`config.mk`:
```
export PLATFORM = asap7
export DESIGN_NAME = exception_sequencer
export DESIGN_NICKNAME = d
export VERILOG_FILES = /design/src/rtl/exception_sequencer.sv
export SDC_FILE = /design/constraint.sdc
export NUM_CORES = 1
export LEC_CHECK = 0
export BUFFER_PORTS_ARGS = -buffer_cell BUFx2_ASAP7_75t_R
export CORE_UTILIZATION = 43
export CORNER = BC
export CTS_CLUSTER_DIAMETER = 30
export DETAILED_ROUTE_END_ITERATION = 8
export PLACE_DENSITY_LB_ADDON = 0.3
export SLEW_MARGIN = 10
export SYNTH_ARGS = -nofsm -noshare
export SYNTH_HDL_FRONTEND = slang
export SYNTH_SLANG_ARGS = --single-unit
```
`constraint.sdc`:
```
# times in ps, capacitances in fF
create_clock -name clk -period 190 [get_ports clk]
set_input_delay 19 -clock clk [delete_from_list [all_inputs] [get_ports clk]]
set_output_delay 19 -clock clk [all_outputs]
set_load 2 [all_outputs]
```
`src/rtl/exception_sequencer.sv`:
```
// exception_sequencer: prioritises exception requests and drives the 4-cycle ARM-style entry sequence, passing core writeback through when idle
//   in : clk, rst (sync, active-high), cpsr_in, exc_pc, req[5:0] (und,svc,pabt,dabt,irq,fiq),
//        core_w_addr, core_w_data, core_write_reg, core_write_pc, core_pc_data
//   out: M, w_addr, w_data, write_reg, write_pc, pc_data, spsr_we, spsr_mode, spsr_data,
//        cpsr_we, cpsr_data, exc_ack, stall, exc_done
module exception_sequencer #(
  parameter logic [31:0] VBASE = 32'h0000_0000
) (
  input  logic        clk,
  input  logic        rst,
  input  logic [31:0] cpsr_in,
  input  logic [31:0] exc_pc,
  input  logic [5:0]  req,
  input  logic [3:0]  core_w_addr,
  input  logic [31:0] core_w_data,
  input  logic        core_write_reg,
  input  logic        core_write_pc,
  input  logic [31:0] core_pc_data,
  output logic [4:0]  M,
  output logic [3:0]  w_addr,
  output logic [31:0] w_data,
  output logic        write_reg,
  output logic        write_pc,
  output logic [31:0] pc_data,
  output logic        spsr_we,
  output logic [4:0]  spsr_mode,
  output logic [31:0] spsr_data,
  output logic        cpsr_we,
  output logic [31:0] cpsr_data,
  output logic [5:0]  exc_ack,
  output logic        stall,
  output logic        exc_done
);
  typedef enum logic [2:0] {IDLE, SWITCH, SAVE_LR, VECTOR, DONE} state_t;
  state_t state, state_nx;
  logic [5:0] elig, win, src;
  logic [31:0] old_cpsr, old_pc;
  logic [4:0] mode;
  logic [7:0] voff;
  logic [3:0] loff;
  logic idle;
  always_ff @(posedge clk) begin
    if (rst) begin
      state <= IDLE;
      src <= '0;
      old_cpsr <= '0;
      old_pc <= '0;
    end else begin
      state <= state_nx;
      if (idle && |win) begin
        src <= win;
        old_cpsr <= cpsr_in;
        old_pc <= exc_pc;
      end
    end
  end
  always_comb begin
    idle = state == IDLE;
    // irq/fiq honour their CPSR masks; an invalid mode (bit 4 clear) blocks everything
    elig = cpsr_in[4] ? {req[5] & ~cpsr_in[6], req[4] & ~cpsr_in[7], req[3:0]} : 6'b0;
    win = elig[3] ? 6'b001000 : elig[5] ? 6'b100000 : elig[4] ? 6'b010000 :
          elig[2] ? 6'b000100 : elig[0] ? 6'b000001 : elig[1] ? 6'b000010 : 6'b000000;
    mode = src[0] ? 5'b11011 : src[1] ? 5'b10011 : (src[2] | src[3]) ? 5'b10111 :
           src[4] ? 5'b10010 : src[5] ? 5'b10001 : 5'b00000;
    voff = src[0] ? 8'h04 : src[1] ? 8'h08 : src[2] ? 8'h0C : src[3] ? 8'h10 :
           src[4] ? 8'h18 : src[5] ? 8'h1C : 8'h00;
    loff = src[3] ? 4'd8 : 4'd4;
    state_nx = idle ? (|win ? SWITCH : IDLE) : state == SWITCH ? SAVE_LR :
               state == SAVE_LR ? VECTOR : state == VECTOR ? DONE : IDLE;
    M = idle ? cpsr_in[4:0] : mode;
    w_addr = idle ? core_w_addr : state == SAVE_LR ? 4'd14 : 4'd0;
    w_data = idle ? core_w_data : state == SAVE_LR ? old_pc + {28'd0, loff} : 32'd0;
    write_reg = idle ? core_write_reg : state == SAVE_LR;
    write_pc = idle ? core_write_pc : state == VECTOR;
    pc_data = idle ? core_pc_data : state == VECTOR ? VBASE + {24'd0, voff} : 32'd0;
    spsr_we = state == SWITCH;
    spsr_mode = spsr_we ? mode : 5'd0;
    spsr_data = spsr_we ? old_cpsr : 32'd0;
    cpsr_we = spsr_we;
    cpsr_data = spsr_we ? {old_cpsr[31:8], 1'b1, old_cpsr[6] | src[5], 1'b0, mode} : 32'd0;
    exc_ack = spsr_we ? src : 6'd0;
    stall = !idle;
    exc_done = state == DONE;
  end
endmodule

```
==> run metrics <==
status=complete, but fails checks; violated checks=negative setup slack; detailed placer's ending HPWL=1796 um; GR Overflow Total=0; Non-Filler Instances=1191; routed wire length=2677 um; area grow syn2layout=73.95%; Initial Utilization=0.4375; Final Hold Fails=0; RSZ-0062 raised after global routing=true; Pwr Total=3.276 mW; clock sinks=73; CP required=171 ps; nets=1232; post-layout min period=250.7 ps; reg2reg end=old_pc[19]; Slew @ Worst Pin=67.47 ps; Reg2Reg Depth=9; flop-to-flop setup slack=-23 ps; most common cell after layout, fill and taps aside=BUFx2; Yosys reg bits=73; vias per cell=6.846; Min-Delay Endpoint=old_cpsr[20]; antenna-violating nets left=0; diode count=0; CTS tree=built; Power Density=25420 nW/um^2; Final Slew Violations=0; Mapped Avg Cell Area=0.1128 um^2; worst-path fanout max=7; DRC=0; Worst slew margin=0.7891; startpoint types=register; placer congestion estimate=0.5661; Placed Instances=1033; drt first pass iters=4; fmax=3.989 GHz; row count=48; Post-Syn Instances=657; register area share after synthesis=0.2873; static leakage=97.33 nW; number of synthesis warnings=1; clock transition at the registers of the reported paths=19 ps; Hold Slack=1.842 ps; Root Driver=BUFx4; hold crit path type=primary input to register; DR WL/cell=2.248 um; # setup viols final=218; Clock Skew=1.971 ps; Max Buffers Root-to-Sink=2; first-pass GRT wire length=3805 um; Yosys cell types=35; Final TNS setup=-6668 ps; worst vdd rail ir drop=7174 uV; DIE AREA=228.8 um^2; Crit. End Element=output port; min-delay src=cpsr_in[20]; Hold Path Depth=3; Area contributors post-synth=DFFHQNx1, OA211x2, AO21x1, BUFx2, NOR2x1; Setup CP Type=register to output port; worst skew pair latency=46 ps; max cap viols=0; cts bufs inserted=9; Core Region=169.4 um^2; Port Buf Inserts=294; Die Wd=15.13 um; setup ws final=-60.67 ps; synthesized net count=799; IO Pins=296; area leader, netlist=DFFHQNx1; top cell type's share of synthesized area=0.2873; Via Count=8153; most frequent cells in the layout=BUFx2, BUFx3, BUFx6f, INVx1, AO21x1; largest net degree at the start of global routing=35; RR Startpoint=state[2]; fraction of layout cells with a size suffix above 1=0.6795; # H-tree levels=3; Tot GR Track Use=0.1295; Iteration-0 DRC Markers=180; Post-Synthesis Cell Area=74.10 um^2; Data arrival, critical path=232 ps; number of global-route vias before repair=7708; Die Ht=15.13 um; Final Cycle Share=1.319
## state kept, by name, indices dropped and copies added, names as in the netlist
register  count
old_cpsr     32
old_pc       32
src           6
state         3
## worst max path at each step
stage / startpoint / to / slack, ps / depth (start not counted)
after CTS: old_pc[20] / w_data[28] / -61 / 5
final: old_pc[19] / w_data[30] / -61 / 5
after floorplan: old_pc[12] / w_data[28] / -6 / 4
after global placement: old_pc[12] / w_data[28] / -15 / 5
after detailed placement: old_pc[12] / w_data[28] / -16 / 5
after global routing: old_pc[19] / w_data[28] / -68 / 5
## critical path: stages (launching register included)
cell and delay [ps]:
DFFHQNx1 43, OR4x1 31, OR5x2 48, NOR2x1 19
AO211x2 26, BUFx2 15
## power breakdown
group | total, mW | internal [mW] | switching, mW
Sequential | 0.789 | 0.715 | 0.0741
Combinational | 1.97 | 1.19 | 0.779
Clock | 0.515 | 0.301 | 0.215
## through the flow
stage	worst slack (ps)	util	area, um^2
2_1_floorplan	-5.565	-	74.34
3_3_place_gp	-15.40	0.5845	99.00
3_5_place_dp	-16.16	0.5845	99.00
4_1_cts	-60.57	0.7135	120.8
5_1_grt	-67.86	0.7610	128.9
6_report	-60.67	0.7610	128.9
## layout make-up
class                   count  area, um^2
repair buffers            515       51.89
clock inverters             2      0.1458
multi-input cells         408       46.83
flip-flops and latches     73       21.32
fillers                   710       40.47
tie cells                   1     0.04374
well taps                  96       2.799
clock buffers              14       2.129
inverters                  82       3.732
## metal layers
| metal | global-route usage | routed length [um] |
|---|---|---|
| M7 | 0 | 0 |
| M2 | 0.2698 | 888 |
| M3 | 0.2619 | 1273 |
| M5 | 0.04599 | 135 |
| M6 | 0 | 0 |
| M4 | 0.05267 | 379 |
## cells by family (layout without fill, tap and decap cells)
| kind of cell | Yosys count | after routing | share of synthesized area |
|---|---|---|---|
| AO/OA/AOI/OAI | 222 | 222 | 0.3298 |
| AND/OR/NAND/NOR | 180 | 180 | 0.2231 |
| buffers and inverters | 175 | 613 | 0.1462 |
| flip-flops | 73 | 73 | 0.2873 |
| XOR/XNOR | 6 | 6 | 0.01299 |
| other | 1 | 1 | 0.0005903 |
## Yosys cell counts (all sizes together)
cell	instances
OAI21	15
NOR3	3
AO31	2
AOI21	10
AO32	23
NAND3	1
AND4	4
OA211	69
NOR2	46
TIELO	1
OR3	20
NAND2	19
AO211	3
OR4	14
AO22	3
OR5	5
AOI211	1
OAI22	1
BUF	93
XNOR2	5
AO221	2
AO21	76
AND5	1
OA31	2
OA21	15
XOR2	1
AND3	11
DFFHQN	73
OR2	16
AND2	40
INV	82
## timing repair
action,4_1_cts,5_1_grt
cloned,8,11
resized for setup,316,148
setup buffers,39,26
setup endpoints to repair,152,222
pin swaps,74,56
hold buffers,69,1
hold endpoints to repair,70,1
Power figures use the tool's default switching activity.
